**config.mk**
```make
export PLATFORM = asap7
export DESIGN_NAME = dma_timing_priority_ctrl_flat
export DESIGN_NICKNAME = d
export VERILOG_FILES = /design/src/rtl/dma_timing_priority_ctrl_if.sv /design/src/rtl/dma_timing_priority_ctrl.sv /design/src/flat_wrapper.sv
export SDC_FILE = /design/constraint.sdc
export NUM_CORES = 1
export LEC_CHECK = 0
export ABC_CLOCK_PERIOD_IN_PS = 985
export BUFFER_PORTS_ARGS = -buffer_cell BUFx2_ASAP7_75t_R
export CORE_MARGIN = 0.5
export CORE_UTILIZATION = 54
export CORNER = TC
export DETAILED_ROUTE_END_ITERATION = 10
export PLACE_DENSITY = 0.81
export SYNTH_ARGS = -nofsm -noshare
export SYNTH_HDL_FRONTEND = slang
export SYNTH_SLANG_ARGS = --single-unit
```
**constraint.sdc**
```tcl
# times in ps, capacitances in fF
create_clock -name CLK -period 985 [get_ports CLK]
set_clock_uncertainty 10 [all_clocks]
set_input_delay 295.5 -clock CLK [delete_from_list [all_inputs] [get_ports CLK]]
set_output_delay 295.5 -clock CLK [all_outputs]
set_load 10 [all_outputs]
```
**src/rtl/dma_timing_priority_ctrl_if.sv**
```systemverilog
// Bus-side handshake and strobe bundle of the DMA timing/priority controller.
interface dma_timing_priority_ctrl_if #(
  parameter int unsigned CHANNELS = 4
);
  logic [CHANNELS-1:0] DREQ;
  logic                HLDA;
  logic                EOP_N;
  logic                HRQ;
  logic [CHANNELS-1:0] DACK;
  logic                AEN;
  logic                ADSTB;
  logic                MEMR_N;
  logic                MEMW_N;
  logic                IOR_N;
  logic                IOW_N;

  // Controller side: receives requests/acknowledge, drives hold request and strobes.
  modport master (
    input  DREQ, HLDA, EOP_N,
    output HRQ, DACK, AEN, ADSTB, MEMR_N, MEMW_N, IOR_N, IOW_N
  );

  // System side: raises requests and hold acknowledge, observes the bus cycle.
  modport slave (
    output DREQ, HLDA, EOP_N,
    input  HRQ, DACK, AEN, ADSTB, MEMR_N, MEMW_N, IOR_N, IOW_N
  );
endinterface

```
**src/rtl/dma_timing_priority_ctrl.sv**
```systemverilog
// Per-transfer sequencer (SI, S0..S4) and channel arbiter of the 4-channel DMA.
// All outputs are registered Moore decodes of the state being entered.
module dma_timing_priority_ctrl #(
  parameter int unsigned CHANNELS     = 4,
  parameter int unsigned ADDRESSWIDTH = 16
) (
  input  logic                    CLK,
  input  logic                    RESET_N,
  dma_timing_priority_ctrl_if.master bus,
  input  logic [CHANNELS-1:0]     chMask,
  input  logic                    ctrlDisable,
  input  logic                    rotPriority,
  input  logic [CHANNELS-1:0]     demandMode,
  input  logic [2*CHANNELS-1:0]   xferType,
  input  logic                    tcReached,
  output logic                    programCondition,
  output logic                    loadAddr,
  output logic                    incrTemporaryAddressReg,
  output logic                    decrTemporaryWordCountReg,
  output logic                    updateCurrentAddressReg,
  output logic                    updateCurrentWordCountReg,
  output logic                    intEOP
);

  localparam int unsigned CH_W = (CHANNELS > 1) ? $clog2(CHANNELS) : 1;

  // Address width only sizes the datapath; reject a degenerate setting early.
  if (ADDRESSWIDTH == 0) begin : gAddrWidthCheck
    $error("ADDRESSWIDTH must be nonzero");
  end

  typedef enum logic [2:0] {SI, S0, S1, S2, S3, S4} stateType;

  stateType            state, stateNext;
  logic [CH_W-1:0]     activeCh, chNext;
  logic [CH_W-1:0]     priPtr, ptrNext;
  logic                eopSeen, eopSeenNext;

  logic [CHANNELS-1:0] eligible;
  logic [CH_W-1:0]     scanBase;
  logic [CH_W-1:0]     winner;
  logic                found;
  int unsigned         idx;

  logic [1:0]          xtNext;
  logic                readActive, writeActive;
  logic                hrqD, aenD, adstbD, pulseD, intEopD;
  logic [CHANNELS-1:0] dackD;

  // Pick the first eligible request scanning upward from the priority pointer.
  always_comb begin
    eligible = bus.DREQ & ~chMask;
    scanBase = rotPriority ? priPtr : '0;
    found    = 1'b0;
    winner   = '0;
    idx      = 0;
    for (int unsigned i = 0; i < CHANNELS; i++) begin
      idx = (32'(scanBase) + i) % CHANNELS;
      if (!found && eligible[CH_W'(idx)]) begin
        found  = 1'b1;
        winner = CH_W'(idx);
      end
    end
  end

  // Next state, channel/pointer bookkeeping and decode of the state being entered.
  always_comb begin
    stateNext   = state;
    chNext      = activeCh;
    ptrNext     = priPtr;
    eopSeenNext = 1'b0;

    case (state)
      SI: begin
        if (!ctrlDisable && found) begin
          stateNext = S0;
          chNext    = winner;
        end
      end
      S0: begin
        if (bus.HLDA) begin
          stateNext = S1;
        end else if (!bus.DREQ[activeCh]) begin
          stateNext = SI;
        end
      end
      S1: stateNext = bus.HLDA ? S2 : SI;
      S2: begin
        eopSeenNext = eopSeen | ~bus.EOP_N;
        stateNext   = bus.HLDA ? S3 : SI;
      end
      S3: begin
        eopSeenNext = eopSeen | ~bus.EOP_N;
        stateNext   = bus.HLDA ? S4 : SI;
      end
      S4: begin
        ptrNext = rotPriority ? CH_W'((32'(activeCh) + 32'd1) % CHANNELS) : '0;
        // intEOP holds the terminal decision made on entry to S4.
        if (demandMode[activeCh] && bus.DREQ[activeCh] && !chMask[activeCh] &&
            !intEOP && bus.HLDA) begin
          stateNext = S1;
        end else begin
          stateNext = SI;
        end
      end
      default: stateNext = SI;
    endcase

    xtNext      = xferType[{chNext, 1'b0} +: 2];
    readActive  = (stateNext == S2) || (stateNext == S3);
    writeActive = (stateNext == S3);
    hrqD        = (stateNext != SI);
    aenD        = (stateNext inside {S1, S2, S3, S4});
    adstbD      = (stateNext == S1);
    pulseD      = (stateNext == S4);
    intEopD     = (stateNext == S4) && (tcReached || eopSeenNext);
    dackD       = '0;
    if (aenD) begin
      dackD[chNext] = 1'b1;
    end
  end

  // State, bookkeeping and registered output update.
  always_ff @(posedge CLK) begin
    if (!RESET_N) begin
      state                     <= SI;
      activeCh                  <= '0;
      priPtr                    <= '0;
      eopSeen                   <= 1'b0;
      bus.HRQ                   <= 1'b0;
      bus.DACK                  <= '0;
      bus.AEN                   <= 1'b0;
      bus.ADSTB                 <= 1'b0;
      bus.MEMR_N                <= 1'b1;
      bus.MEMW_N                <= 1'b1;
      bus.IOR_N                 <= 1'b1;
      bus.IOW_N                 <= 1'b1;
      programCondition          <= 1'b1;
      loadAddr                  <= 1'b0;
      incrTemporaryAddressReg   <= 1'b0;
      decrTemporaryWordCountReg <= 1'b0;
      updateCurrentAddressReg   <= 1'b0;
      updateCurrentWordCountReg <= 1'b0;
      intEOP                    <= 1'b0;
    end else begin
      state                     <= stateNext;
      activeCh                  <= chNext;
      priPtr                    <= ptrNext;
      eopSeen                   <= eopSeenNext;
      bus.HRQ                   <= hrqD;
      bus.DACK                  <= dackD;
      bus.AEN                   <= aenD;
      bus.ADSTB                 <= adstbD;
      bus.MEMR_N                <= ~(readActive && (xtNext == 2'b10));
      bus.IOR_N                 <= ~(readActive && (xtNext == 2'b01));
      bus.MEMW_N                <= ~(writeActive && (xtNext == 2'b01));
      bus.IOW_N                 <= ~(writeActive && (xtNext == 2'b10));
      programCondition          <= (stateNext == SI);
      loadAddr                  <= adstbD;
      incrTemporaryAddressReg   <= pulseD;
      decrTemporaryWordCountReg <= pulseD;
      updateCurrentAddressReg   <= pulseD;
      updateCurrentWordCountReg <= pulseD;
      intEOP                    <= intEopD;
    end
  end

endmodule

```
**src/flat_wrapper.sv**
```systemverilog
// flat-port wrapper written by rule: the top's interface ports become plain ports
module dma_timing_priority_ctrl_flat 
#(
  parameter int unsigned CHANNELS     = 4,
  parameter int unsigned ADDRESSWIDTH = 16
)
  (CLK, RESET_N, chMask, ctrlDisable, rotPriority, demandMode, xferType, tcReached, programCondition, loadAddr, incrTemporaryAddressReg, decrTemporaryWordCountReg, updateCurrentAddressReg, updateCurrentWordCountReg, intEOP, bus_DREQ, bus_HLDA, bus_EOP_N, bus_HRQ, bus_DACK, bus_AEN, bus_ADSTB, bus_MEMR_N, bus_MEMW_N, bus_IOR_N, bus_IOW_N);
  dma_timing_priority_ctrl_if #(.CHANNELS(CHANNELS)) bus_i ();
  input  logic CLK;
  input  logic RESET_N;
  input  logic [CHANNELS-1:0] chMask;
  input  logic ctrlDisable;
  input  logic rotPriority;
  input  logic [CHANNELS-1:0] demandMode;
  input  logic [2*CHANNELS-1:0] xferType;
  input  logic tcReached;
  output logic programCondition;
  output logic loadAddr;
  output logic incrTemporaryAddressReg;
  output logic decrTemporaryWordCountReg;
  output logic updateCurrentAddressReg;
  output logic updateCurrentWordCountReg;
  output logic intEOP;
  input wire logic [$bits(bus_i.DREQ)-1:0] bus_DREQ;
  input wire logic [$bits(bus_i.HLDA)-1:0] bus_HLDA;
  input wire logic [$bits(bus_i.EOP_N)-1:0] bus_EOP_N;
  output wire logic [$bits(bus_i.HRQ)-1:0] bus_HRQ;
  output wire logic [$bits(bus_i.DACK)-1:0] bus_DACK;
  output wire logic [$bits(bus_i.AEN)-1:0] bus_AEN;
  output wire logic [$bits(bus_i.ADSTB)-1:0] bus_ADSTB;
  output wire logic [$bits(bus_i.MEMR_N)-1:0] bus_MEMR_N;
  output wire logic [$bits(bus_i.MEMW_N)-1:0] bus_MEMW_N;
  output wire logic [$bits(bus_i.IOR_N)-1:0] bus_IOR_N;
  output wire logic [$bits(bus_i.IOW_N)-1:0] bus_IOW_N;
  assign bus_i.DREQ = bus_DREQ;
  assign bus_i.HLDA = bus_HLDA;
  assign bus_i.EOP_N = bus_EOP_N;
  assign bus_HRQ = bus_i.HRQ;
  assign bus_DACK = bus_i.DACK;
  assign bus_AEN = bus_i.AEN;
  assign bus_ADSTB = bus_i.ADSTB;
  assign bus_MEMR_N = bus_i.MEMR_N;
  assign bus_MEMW_N = bus_i.MEMW_N;
  assign bus_IOR_N = bus_i.IOR_N;
  assign bus_IOW_N = bus_i.IOW_N;
  dma_timing_priority_ctrl #(.CHANNELS(CHANNELS), .ADDRESSWIDTH(ADDRESSWIDTH)) u_core (.CLK(CLK), .RESET_N(RESET_N), .bus(bus_i), .chMask(chMask), .ctrlDisable(ctrlDisable), .rotPriority(rotPriority), .demandMode(demandMode), .xferType(xferType), .tcReached(tcReached), .programCondition(programCondition), .loadAddr(loadAddr), .incrTemporaryAddressReg(incrTemporaryAddressReg), .decrTemporaryWordCountReg(decrTemporaryWordCountReg), .updateCurrentAddressReg(updateCurrentAddressReg), .updateCurrentWordCountReg(updateCurrentWordCountReg), .intEOP(intEOP));
endmodule
```
Word level (Yosys, flattened, before mapping)
Cells that the tools add are included.
W data, S select, Z words.

storage, ports and cells
  flip-flop bits (word level) = 22
  bits in latches = 0
  RAM bits = 0
  memory bits (read-only) = 0
  input bits = 27
  word-level logic and storage cells = 111
  memories kept = 0

operators by class
  add/subtract/negate cells = 4
  $mul = 0
  div/mod/pow operators = 0
  $lt $le $gt $ge = 7
  equality and inequality tests = 11
  shift operators = 1
  muxes and demuxes = 37
  bitwise operators = 8
  reductions and logical operators = 28

operator list
  cell                   number
  $mux W2                10
  $lt A2 B3 Y1 const B   6
  $pmux W3 S6            1
  $mux W3                5
  $bmux W1 S2            7
  $logic_and A1 B1 Y1    14
  $mux W1                13
  $eq A3 B2 Y1 const B   4
  $eq A3 B3 Y1 const B   4
  $shiftx A8 B4 Y2       1
  $logic_not A1 Y1       6
  $logic_not A3 Y1       2
  $not A1 Y1             5
  $add A2 B1 Y2 const B  2
  $add A2 B2 Y2 const B  2
  $and A4 B4 Y4          1
  $not A4 Y4             1
  $reduce_bool A4 Y1     1
  $eq A3 B1 Y1 const B   1
  $reduce_bool A3 Y1     1
  $demux W1 S2           1
  $eq A2 B1 Y1 const B   1
  $eq A2 B2 Y1 const B   1
  $ge A2 B1 Y1 const B   1
  4 further kinds        5

Logic depth before layout (Yosys ltp)
Gate-level depths: netlist of run 1.

  depth in word-level cells = 21
  gate-level depth with buffers = 10
  mapped depth without buffers = 8

Worst setup path after synthesis of run 1
Ideal clock, no wire load.

  path kind = input-to-reg
  from = in chMask[2]
  to = reg u_core.bus.MEMW_N (netlist name)
  arrival time = 540.4 ps
  path slack = 413.0 ps
  stages = 8
  cell sequence = INVx1 > OA211x2 > OR4x1 > AO33x2 > AO211x2 > OA211x2 > AO21x1 > AOI22x1

between the ends
  word-level cells in the longest chain between the ends = 21
  elaborated cells on any way between the ends = 41
  classes of those cells = eq/ne (2); shift (1); mux (23); bitwise (3); reduce/logical (12)

ends and longest elaborated chain
  item                           RTL line                         RTL
  start, declared                flat_wrapper.sv:11               input logic [CHANNELS-1:0] chMask;
  $not A4 Y4                     dma_timing_priority_ctrl.sv:52   eligible = bus.DREQ & ~chMask;
  $and A4 B4 Y4                  dma_timing_priority_ctrl.sv:52
  $bmux W1 S2                    dma_timing_priority_ctrl.sv:59   if (!found && eligible[CH_W'(idx)]) begin
  $mux W1 (not written as such)  dma_timing_priority_ctrl.sv:59
  $mux W1                        dma_timing_priority_ctrl.sv:59
  $logic_not A1 Y1               dma_timing_priority_ctrl.sv:59
  $logic_and A1 B1 Y1            dma_timing_priority_ctrl.sv:59
  $mux W1                        dma_timing_priority_ctrl.sv:59
  [... 5 more ...]               --
  $mux W1                        dma_timing_priority_ctrl.sv:59
  $logic_and A1 B1 Y1            dma_timing_priority_ctrl.sv:75   if (!ctrlDisable && found) begin
  $mux W2                        dma_timing_priority_ctrl.sv:75
  $mux W2                        dma_timing_priority_ctrl.sv:73   case (state)
  $shiftx A8 B4 Y2               dma_timing_priority_ctrl.sv:109  xtNext = xferType[{chNext, 1'b0} +: 2];
  $eq A2 B1 Y1                   dma_timing_priority_ctrl.sv:156  bus.MEMW_N <= ~(writeActive && (xtNext == 2'b01));
  $logic_and A1 B1 Y1 *          dma_timing_priority_ctrl.sv:156
  $not A1 Y1 *                   dma_timing_priority_ctrl.sv:156

Every way passes the cells marked *; elsewhere a longest branch is shown, timed or not. The select of a mux whose other input is x is not followed.
A chain may end at the register's enable or synchronous reset.

Final worst setup path of run 1
  from = in rotPriority
  to = reg u_core.bus.MEMW_N (netlist name)

between the ends
  word-level cells in the longest chain between the ends = 20
  elaborated cells on any way between the ends = 36
  classes of those cells = add/sub (3); eq/ne (2); shift (1); mux (21); bitwise (1); reduce/logical (8)

ends and longest elaborated chain
  item                                                    RTL line                         RTL
  start, declared                                         flat_wrapper.sv:13               input logic rotPriority;
  $mux W2 *                                               dma_timing_priority_ctrl.sv:53   scanBase = rotPriority ? priPtr : '0;
  branches (longest 17 deep; another with $add A2 B1 Y2)  --
  $logic_and A1 B1 Y1 *                                   dma_timing_priority_ctrl.sv:156
  $not A1 Y1 *                                            dma_timing_priority_ctrl.sv:156

Every way passes the cells marked *. The select of a mux whose other input is x is not followed.

==> impl_metrics.env, run 1 <==
export IMPL_wire_per_inst_um=1.27
export IMPL_synthCells=190
export IMPL_slew_violations=0
export IMPL_cts_resized=0
export IMPL_synth_top_area_cell="DFFHQNx1"
export IMPL_crit_path_end_kind="register"
export IMPL_mostFrequentLayoutCells="BUFx2 (47), INVx1 (39), DFFHQNx1 (22), AND2x2 (16), AND3x1 (14)"
export IMPL_die_h_um=7.30
export IMPL_setup_viol=0
export IMPL_start_kind="input port"
export IMPL_avgViaCountPerCell=6.00
export IMPL_clock_root_buffer="BUFx2"
export IMPL_die_area_um2=53.3
export IMPL_first_pass_iters=4
export IMPL_htreeDepth=1
export IMPL_synth_area_um2=21.5
export IMPL_fin_util_pct=65.5
export IMPL_critPathBufInv=2
export IMPL_synth_top_area_share_pct=29.9
export IMPL_final_common_cell="BUFx2"
export IMPL_n_fill_cell=221
export IMPL_p_sw_mw=0.0184
export IMPL_ir_drop_uv=997
export IMPL_cts_buffer_depth=2
export IMPL_combPwrFrac_pct=28.5
export IMPL_slowest_stage="OR4x1"
export IMPL_crit_chain="BUFx2 -> INVx3 -> OA211x2 -> OR4x1 -> AO33x2 -> AO211x2 -> OA211x2 -> AO21x1 -> AOI22x1"
export IMPL_grt_overflow_total=0
export IMPL_nets=256
export IMPL_post_dp_hpwl_um=297
export IMPL_p_leak_nw=21.7
export IMPL_ys_seq_area_share_pct=29.9
export IMPL_drc=0
export IMPL_syn2layout_area_growth_pct=18.7
export IMPL_clockPowerShare_pct=20.9
export IMPL_worst_pin_slew_ps=86.2
export IMPL_placedCellCount=270
export IMPL_cts_buffers=3
export IMPL_fin_crit_sh_pct=58.1
export IMPL_ant_nets=0
export IMPL_routed_wl_um=349
export IMPL_cp_required_ps=1008
export IMPL_rsz0062_at_grt="no"
export IMPL_crit_family="compound AO/OA/AOI/OAI gates"
export IMPL_hold_path_class="reg -> reg"
export IMPL_crit_fanout=15
export IMPL_synth_area_leaders="DFFHQNx1 (30%), INVx1 (7.9%), AND2x2 (6.5%)"
export IMPL_diodes=0
export IMPL_whs_ps=51.8
export IMPL_drive_above_1_share_pct=40.4
export IMPL_rows=23
export IMPL_cellPowerDensity_nw_per_um2=2220
export IMPL_syn_area_per_cell_um2=0.113
export IMPL_grt_max_degree=16
export IMPL_grt_pass1_wl_um=603
export IMPL_cts_tree="built"
export IMPL_final_setup_tns_ps=0
export IMPL_vias=1643
export IMPL_final_area_um2=25.5
export IMPL_cp_slowest_stage_delay_ps=47
export IMPL_max_slew_margin_rel_pct=73.1
export IMPL_holdBufCountCts=0
export IMPL_power_internal_mw=0.0381
export IMPL_drt_iter0_drc=17
export IMPL_cts_setup_buffers=0
export IMPL_cp_common_cell="OA211x2"
export IMPL_syn_num_nets=217
export IMPL_clk_latency_ps=48
export IMPL_ys_ff_latch=22
export IMPL_core_um2=38.9
export IMPL_switching_share_pct=32.5
export IMPL_hold_viol_final=0
export IMPL_final_cells=274
export IMPL_outcome="finished, final reports clean"
export IMPL_grt_pass1_vias=1585
export IMPL_drv_cap=0
export IMPL_die_x_um=7.30
export IMPL_async_flop_share_pct=0
export IMPL_start_util_pct=55.2
export IMPL_gp_congestion=0.517
export IMPL_ys_warn_count=1
export IMPL_ys_types=33
export IMPL_fmax_mhz=1750
export IMPL_clk_pin_slew_ps=38
export IMPL_critical_path_class="in -> reg"
export IMPL_synthFlopType="DFFHQNx1"
export IMPL_pwr_share_seq_pct=50.6
export IMPL_numPortBuffers=44
export IMPL_period_needed_ps=572
export IMPL_place_area_um2=25.2
export IMPL_crit_arrival_ps=596
export IMPL_grtUsageTotal_pct=8.94
export IMPL_clock_sinks=22
export IMPL_ios=45
worst reg2reg max path: cells and delay by family (launching register included):
family / cells / stage delay [ps]
and+or+nand+nor: 2 / 76
AOI/OAI and AO/OA: 5 / 154
DFF: 1 / 84
buffers and inverters: 1 / 33
cell usage after synthesis, types with 2 or more instances:
| library cell | count |
|---|---|
| OA21x2 | 4 |
| AND2x2 | 16 |
| OAI21x1 | 2 |
| OR3x1 | 4 |
| XOR2x2 | 3 |
| AND5x1 | 2 |
| OA211x2 | 9 |
| NOR2x1 | 12 |
| AO32x1 | 3 |
| DFFHQNx1 | 22 |
| NAND2x1 | 13 |
| AOI22x1 | 4 |
| AO21x1 | 6 |
| OR4x1 | 5 |
| AOI211x1 | 2 |
| INVx1 | 39 |
| BUFx2 | 8 |
| AO211x2 | 3 |
| AND4x1 | 4 |
| AO21x2 | 3 |
| AND3x1 | 14 |
layout make-up:
cell class,count,area (µm²),area share (%)
multi-input cells,117,12.4,48.6
well taps,46,1.34,5.26
flip-flops and latches,22,6.42,25.2
clock buffers,3,0.219,0.858
repair buffers,44,3.21,12.6
inverters,41,1.84,7.21
clock inverters,1,0.0729,0.286
layer usage:
metal | vias to the layer above | GRT usage, % | routed length (µm)
M7 | - | 0 | 0
M6 | 0 | 0 | 0
M5 | 0 | 2.96 | 13
M4 | 26 | 2.38 | 27
M3 | 98 | 19.1 | 173
M2 | 810 | 18.8 | 134
M1 | 709 | - | -
power by group through the flow:
stage          clock network (mW)  logic (mW)  registers, mW
2_1_floorplan                   0      0.0130         0.0293
3_3_place_gp                    0      0.0160         0.0298
3_5_place_dp                    0      0.0161         0.0298
4_1_cts                    0.0119      0.0162         0.0286
5_1_grt                    0.0128      0.0168         0.0286
6_report                   0.0118      0.0161         0.0286
through the flow:
stage               power, mW  setup WS (ps)
floorplan              0.0424            413
detailed placement     0.0459            361
CTS                    0.0567            417
finish                 0.0565            413
global route           0.0583            411
global placement       0.0458            364
kinds of logic after synthesis:
family	synth area share, %
buf+inv	12.4
simple gates	31.8
flops	29.9
compound gates	23.0
xor+xnor	2.99
registers in the layout (all words and copies together) (netlist names):
register	flops
u_core.bus.AEN	1
u_core.programCondition	1
u_core.bus.HRQ	1
u_core.state	3
u_core.bus.ADSTB	1
u_core.bus.DACK	4
u_core.eopSeen	1
u_core.incrTemporaryAddressReg	1
u_core.bus.MEMR_N	1
u_core.bus.IOW_N	1
u_core.intEOP	1
u_core.bus.MEMW_N	1
u_core.activeCh	2
u_core.priPtr	2
u_core.bus.IOR_N	1
path summary, 6_finish.rpt:
| path | start | end | slack [ps] | depth (start not counted) |
|---|---|---|---|---|
| worst min-delay path | u_core.eopSeen$_SDFF_PN0_ | u_core.eopSeen$_SDFF_PN0_ | 52 | 2 |
| worst max-delay path | rotPriority | u_core.bus.MEMW_N$_SDFF_PN1_ | 413 | 9 |
| worst max register to register | u_core.priPtr[0]$_SDFFE_PN0P_ | u_core.bus.MEMW_N$_SDFF_PN1_ | 614 | 8 |
| worst min register to register | u_core.eopSeen$_SDFF_PN0_ | u_core.eopSeen$_SDFF_PN0_ | 52 | 2 |
(Power assumes the default switching activity.)
==> run 2: changes to the inputs <==
Settings changed: ABC_CLOCK_PERIOD_IN_PS 985 to 549, CORE_UTILIZATION 54 to 53, PLACE_DENSITY 0.81 to 0.8.
Clock period 985 ps to 549 ps, I/O delays scaled along.
==> run 2 against run 1 <==
Net effect: worst setup slack lost 300 ps; global-route usage grew 0.39 points; critical endpoint unchanged; highest routed layer unchanged; largest power group unchanged; clock power grew 82%.
==> impl_metrics.env, run 2 (synthesized netlist as in run 1, its figures left out) <==
export IMPL_cts_tree="built"
export IMPL_crit_fanout=15
export IMPL_hold_viol_final=0
export IMPL_max_slew_margin_rel_pct=73.8
export IMPL_fmax_mhz=2270
export IMPL_fin_util_pct=65.0
export IMPL_rsz0062_at_grt="no"
export IMPL_cts_resized=0
export IMPL_critical_path_class="in -> reg"
export IMPL_routed_wl_um=373
export IMPL_die_h_um=7.36
export IMPL_diodes=0
export IMPL_hold_path_depth=2
export IMPL_cts_setup_buffers=0
export IMPL_grt_overflow_total=0
export IMPL_die_area_um2=54.2
export IMPL_avgViaCountPerCell=6.24
export IMPL_final_setup_tns_ps=0
export IMPL_p_leak_nw=21.7
export IMPL_clock_root_buffer="BUFx2"
export IMPL_nets=256
export IMPL_regMostFlops="u_core.bus.DACK"
export IMPL_drive_above_1_share_pct=40.4
export IMPL_die_x_um=7.36
export IMPL_slew_violations=0
export IMPL_mostFrequentLayoutCells="BUFx2 (47), INVx1 (39), DFFHQNx1 (22), AND2x2 (16), AND3x1 (14)"
export IMPL_final_cells=274
export IMPL_cp_required_ps=572
export IMPL_crit_arrival_ps=464
export IMPL_start_kind="input port"
export IMPL_final_common_cell="BUFx2"
export IMPL_clock_sinks=22
export IMPL_largest_reg_flops=4
export IMPL_drc=0
export IMPL_post_dp_hpwl_um=310
export IMPL_rows=23
export IMPL_drt_iter0_drc=13
export IMPL_setup_viol=0
export IMPL_htreeDepth=1
export IMPL_placedCellCount=270
export IMPL_core_um2=39.2
export IMPL_setup_slack_ps=109
export IMPL_cts_buffer_depth=2
export IMPL_worst_pin_slew_ps=83.8
export IMPL_fin_crit_sh_pct=80.2
export IMPL_crit_path_end_kind="register"
export IMPL_outcome="finished, final reports clean"
export IMPL_grt_pass1_vias=1619
export IMPL_grt_max_degree=16
export IMPL_report_power_total_mw=0.102
export IMPL_ir_drop_uv=1540
export IMPL_gp_congestion=0.513
export IMPL_drv_cap=0
export IMPL_cts_buffers=3
export IMPL_syn2layout_area_growth_pct=18.7
export IMPL_ios=45
export IMPL_start_util_pct=54.7
export IMPL_ant_nets=0
export IMPL_pre_cts_ws_ps=56.0
export IMPL_numPortBuffers=44
export IMPL_period_needed_ps=440
export IMPL_cellPowerDensity_nw_per_um2=3990
export IMPL_holdBufCountCts=0
export IMPL_wire_per_inst_um=1.36
export IMPL_grtUsageTotal_pct=9.34
export IMPL_clk_latency_ps=50
export IMPL_largestRegisters="u_core.bus.DACK (4), u_core.state (3)"
export IMPL_vias=1709
export IMPL_first_pass_iters=2
export IMPL_clk_pin_slew_ps=40
export IMPL_grt_pass1_wl_um=623
export IMPL_hold_path_class="reg -> reg"
export IMPL_rr_worst_depth=8
run 2: cell counts in the layout (fill, tap and decap cells not counted):
No cell type changed its count.
run 2: worst paths after layout:
| check | slack [ps] | from | to |
|---|---|---|---|
| worst max register to register | 177 | u_core.priPtr[0]$_SDFFE_PN0P_ | u_core.bus.MEMW_N$_SDFF_PN1_ |
| worst min register to register | 55 | u_core.eopSeen$_SDFF_PN0_ | u_core.eopSeen$_SDFF_PN0_ |
| worst max-delay path | 109 | rotPriority | u_core.bus.MEMW_N$_SDFF_PN1_ |
| worst min-delay path | 55 | u_core.eopSeen$_SDFF_PN0_ | u_core.eopSeen$_SDFF_PN0_ |
run 2: layout make-up:
type	count	area, µm²
Inverter	41	1.84
Timing Repair Buffer	44	3.21
Sequential cell	22	6.42
Multi-Input combinational cell	117	12.4
Clock buffer	3	0.219
Fill cell	228	13.7
Tap cell	46	1.34
Clock inverter	1	0.0729
run 2: worst max-delay path, stage by stage:
cell and delay (ps):
BUFx2 37, INVx3 19, OA211x2 39, OR4x1 47
AO33x2 46, AO211x2 30, OA211x2 32, AO21x1 29
AOI22x1 18
run 2: through the flow:
step                      hold WS, ps  cell area [µm²]
after floorplan                  51.4             21.5
after global placement           53.8             25.2
final                            54.9             25.5
after CTS                        56.2             25.5
after detailed placement         58.0             25.2
after global routing             57.7             25.5
run 2: power breakdown:
part | switching (mW) | internal (mW)
Sequential | 0.00172 | 0.0495
Combinational | 0.0167 | 0.0124
Clock | 0.0150 | 0.00645
Total | 0.0334 | 0.0684
run 2: routing by layer:
metal / GRT usage, % / up-vias / wire length, µm
M7: 0 / - / 0
M2: 20.2 / 858 / 138
M6: 0 / 0 / 0
M4: 2.28 / 23 / 35
M1: - / 709 / -
M3: 19.5 / 119 / 184
M5: 3.20 / 0 / 15
==> run 3: changes to the inputs <==
Settings changed: ABC_CLOCK_PERIOD_IN_PS 549 to 460.
Clock period 549 ps to 460 ps, I/O delays scaled along.
==> run 3 against run 2 <==
Net effect: clock power rose by 20%; hold slack got worse by 0.26 ps; sequential power rose by 20%; global-route usage rose by 0.15 points; sequential cell count did not move; sequential share of layout area fell by 0.086 points; routed wire length fell by 0.80%; worst setup slack got worse by 39 ps; clock-buffer cell count did not move; critical path type unchanged; highest routed layer unchanged.
==> impl_metrics.env, run 3 (synthesized netlist as in run 1, its figures left out) <==
export IMPL_outcome="finished, final reports clean"
export IMPL_die_area_um2=54.2
export IMPL_clk_latency_ps=49
export IMPL_drv_cap=0
export IMPL_vias=1678
export IMPL_avgViaCountPerCell=6.10
export IMPL_holdBufCountCts=0
export IMPL_final_setup_tns_ps=0
export IMPL_slowest_stage="AO33x2"
export IMPL_ant_nets=0
export IMPL_crit_fanout=11
export IMPL_cp_slowest_stage_delay_ps=46
export IMPL_largest_reg_flops=4
export IMPL_start_kind="input port"
export IMPL_period_needed_ps=391
export IMPL_cp_required_ps=484
export IMPL_fmax_mhz=2560
export IMPL_rows=23
export IMPL_die_x_um=7.36
export IMPL_drt_iter0_drc=15
export IMPL_htreeDepth=1
export IMPL_cellPowerDensity_nw_per_um2=4760
export IMPL_p_leak_nw=21.8
export IMPL_mostFrequentLayoutCells="BUFx2 (47), INVx1 (39), DFFHQNx1 (22), AND2x2 (16), AND3x1 (14)"
export IMPL_ios=45
export IMPL_grt_pass1_wl_um=636
export IMPL_crit_arrival_ps=415
export IMPL_nets=257
export IMPL_clock_root_buffer="BUFx2"
export IMPL_final_common_cell="BUFx2"
export IMPL_grtUsageTotal_pct=9.49
export IMPL_m4WireLength_um=31
export IMPL_n_fill_cell=217
export IMPL_setup_viol=0
export IMPL_grt_pass1_vias=1589
export IMPL_clock_sinks=22
export IMPL_drt_m2_wl_um=138
export IMPL_cts_resized=0
export IMPL_crit_path_end_kind="register"
export IMPL_first_pass_iters=2
export IMPL_largestRegisters="u_core.bus.DACK (4), u_core.state (3)"
export IMPL_cts_setup_buffers=0
export IMPL_syn2layout_area_growth_pct=19.2
export IMPL_ir_drop_uv=2030
export IMPL_regMostFlops="u_core.bus.DACK"
export IMPL_wl_m3_um=183
export IMPL_cts_buffer_depth=2
export IMPL_max_slew_margin_rel_pct=74.2
export IMPL_rr_worst_depth=8
export IMPL_cts_buffers=3
export IMPL_core_um2=39.2
export IMPL_fin_util_pct=65.2
export IMPL_crit_chain="BUFx2 -> BUFx3 -> AND4x1 -> OR4x1 -> AO33x2 -> AO211x2 -> OA211x2 -> AO21x1 -> AOI22x1"
export IMPL_drive_above_1_share_pct=40.6
export IMPL_placedCellCount=271
export IMPL_gp_congestion=0.538
export IMPL_grt_max_degree=14
export IMPL_worst_pin_slew_ps=82.5
export IMPL_fin_crit_sh_pct=85.0
export IMPL_grt_overflow_total=0
export IMPL_wire_per_inst_um=1.35
export IMPL_critical_path_class="in -> reg"
export IMPL_rsz0062_at_grt="no"
export IMPL_post_dp_hpwl_um=310
export IMPL_clk_pin_slew_ps=38
export IMPL_diodes=0
export IMPL_numPortBuffers=44
export IMPL_hold_path_depth=2
export IMPL_final_cells=275
export IMPL_routed_wl_um=370
export IMPL_die_h_um=7.36
export IMPL_start_util_pct=54.7
export IMPL_cts_tree="built"
export IMPL_drc=0
export IMPL_hold_viol_final=0
export IMPL_slew_violations=0
export IMPL_hold_path_class="reg -> reg"
## run 3: changes by cell type in the layout (fill, tap and decap cells not counted), sizes merged
cell / before / now
BUF: 47 / 48
## run 3: metal layers
layer  track usage (%)  up-vias  part of all wire [%]
M7                   0        -                     0
M6                   0        0                     0
M5                2.76        0                   4.6
M4                2.36       24                   8.4
M3                20.4      106                    49
M2                20.2      837                    37
M1                   -      711                     -
## run 3: final timing paths
kind,slack [ps],startpoint,end
min reg2reg,55,u_core.eopSeen$_SDFF_PN0_,u_core.eopSeen$_SDFF_PN0_
max reg2reg,89,u_core.priPtr[0]$_SDFFE_PN0P_,u_core.bus.MEMW_N$_SDFF_PN1_
max,69,rotPriority,u_core.bus.MEMW_N$_SDFF_PN1_
min,55,u_core.eopSeen$_SDFF_PN0_,u_core.eopSeen$_SDFF_PN0_
## run 3: worst max-delay path: cells and delay by family
kind | cells | cell delay (ps)
buf+inv | 2 | 54
compound gates | 5 | 154
simple gates | 2 | 67
## run 3: area by class of cell
type / count / area (µm²) / share of cell area, %
multi-input cells: 117 / 12.4 / 48.5
repair buffers: 45 / 3.30 / 12.9
flip-flops and latches: 22 / 6.42 / 25.1
clock inverters: 1 / 0.0729 / 0.285
well taps: 46 / 1.34 / 5.25
inverters: 41 / 1.84 / 7.18
clock buffers: 3 / 0.219 / 0.855
## run 3: per-stage QoR
step / power (mW) / instance area [µm²] / hold WS, ps / setup WS, ps
after floorplan: 0.0907 / 21.5 / 51.4 / 45.5
after global routing: 0.125 / 25.6 / 58.2 / 65.3
after CTS: 0.122 / 25.6 / 56.0 / 70.3
after detailed placement: 0.0986 / 25.3 / 57.2 / 13.8
final: 0.122 / 25.6 / 54.7 / 69.2
after global placement: 0.0984 / 25.3 / 53.5 / 17.1
## run 3: power breakdown
part	total (mW)	internal, mW	leakage, nW	switching, mW
clock	0.0257	0.00770	0.281	0.0180
sequential	0.0612	0.0591	4.82	0.00207
combinational	0.0348	0.0150	16.7	0.0198
total	0.122	0.0818	21.8	0.0399
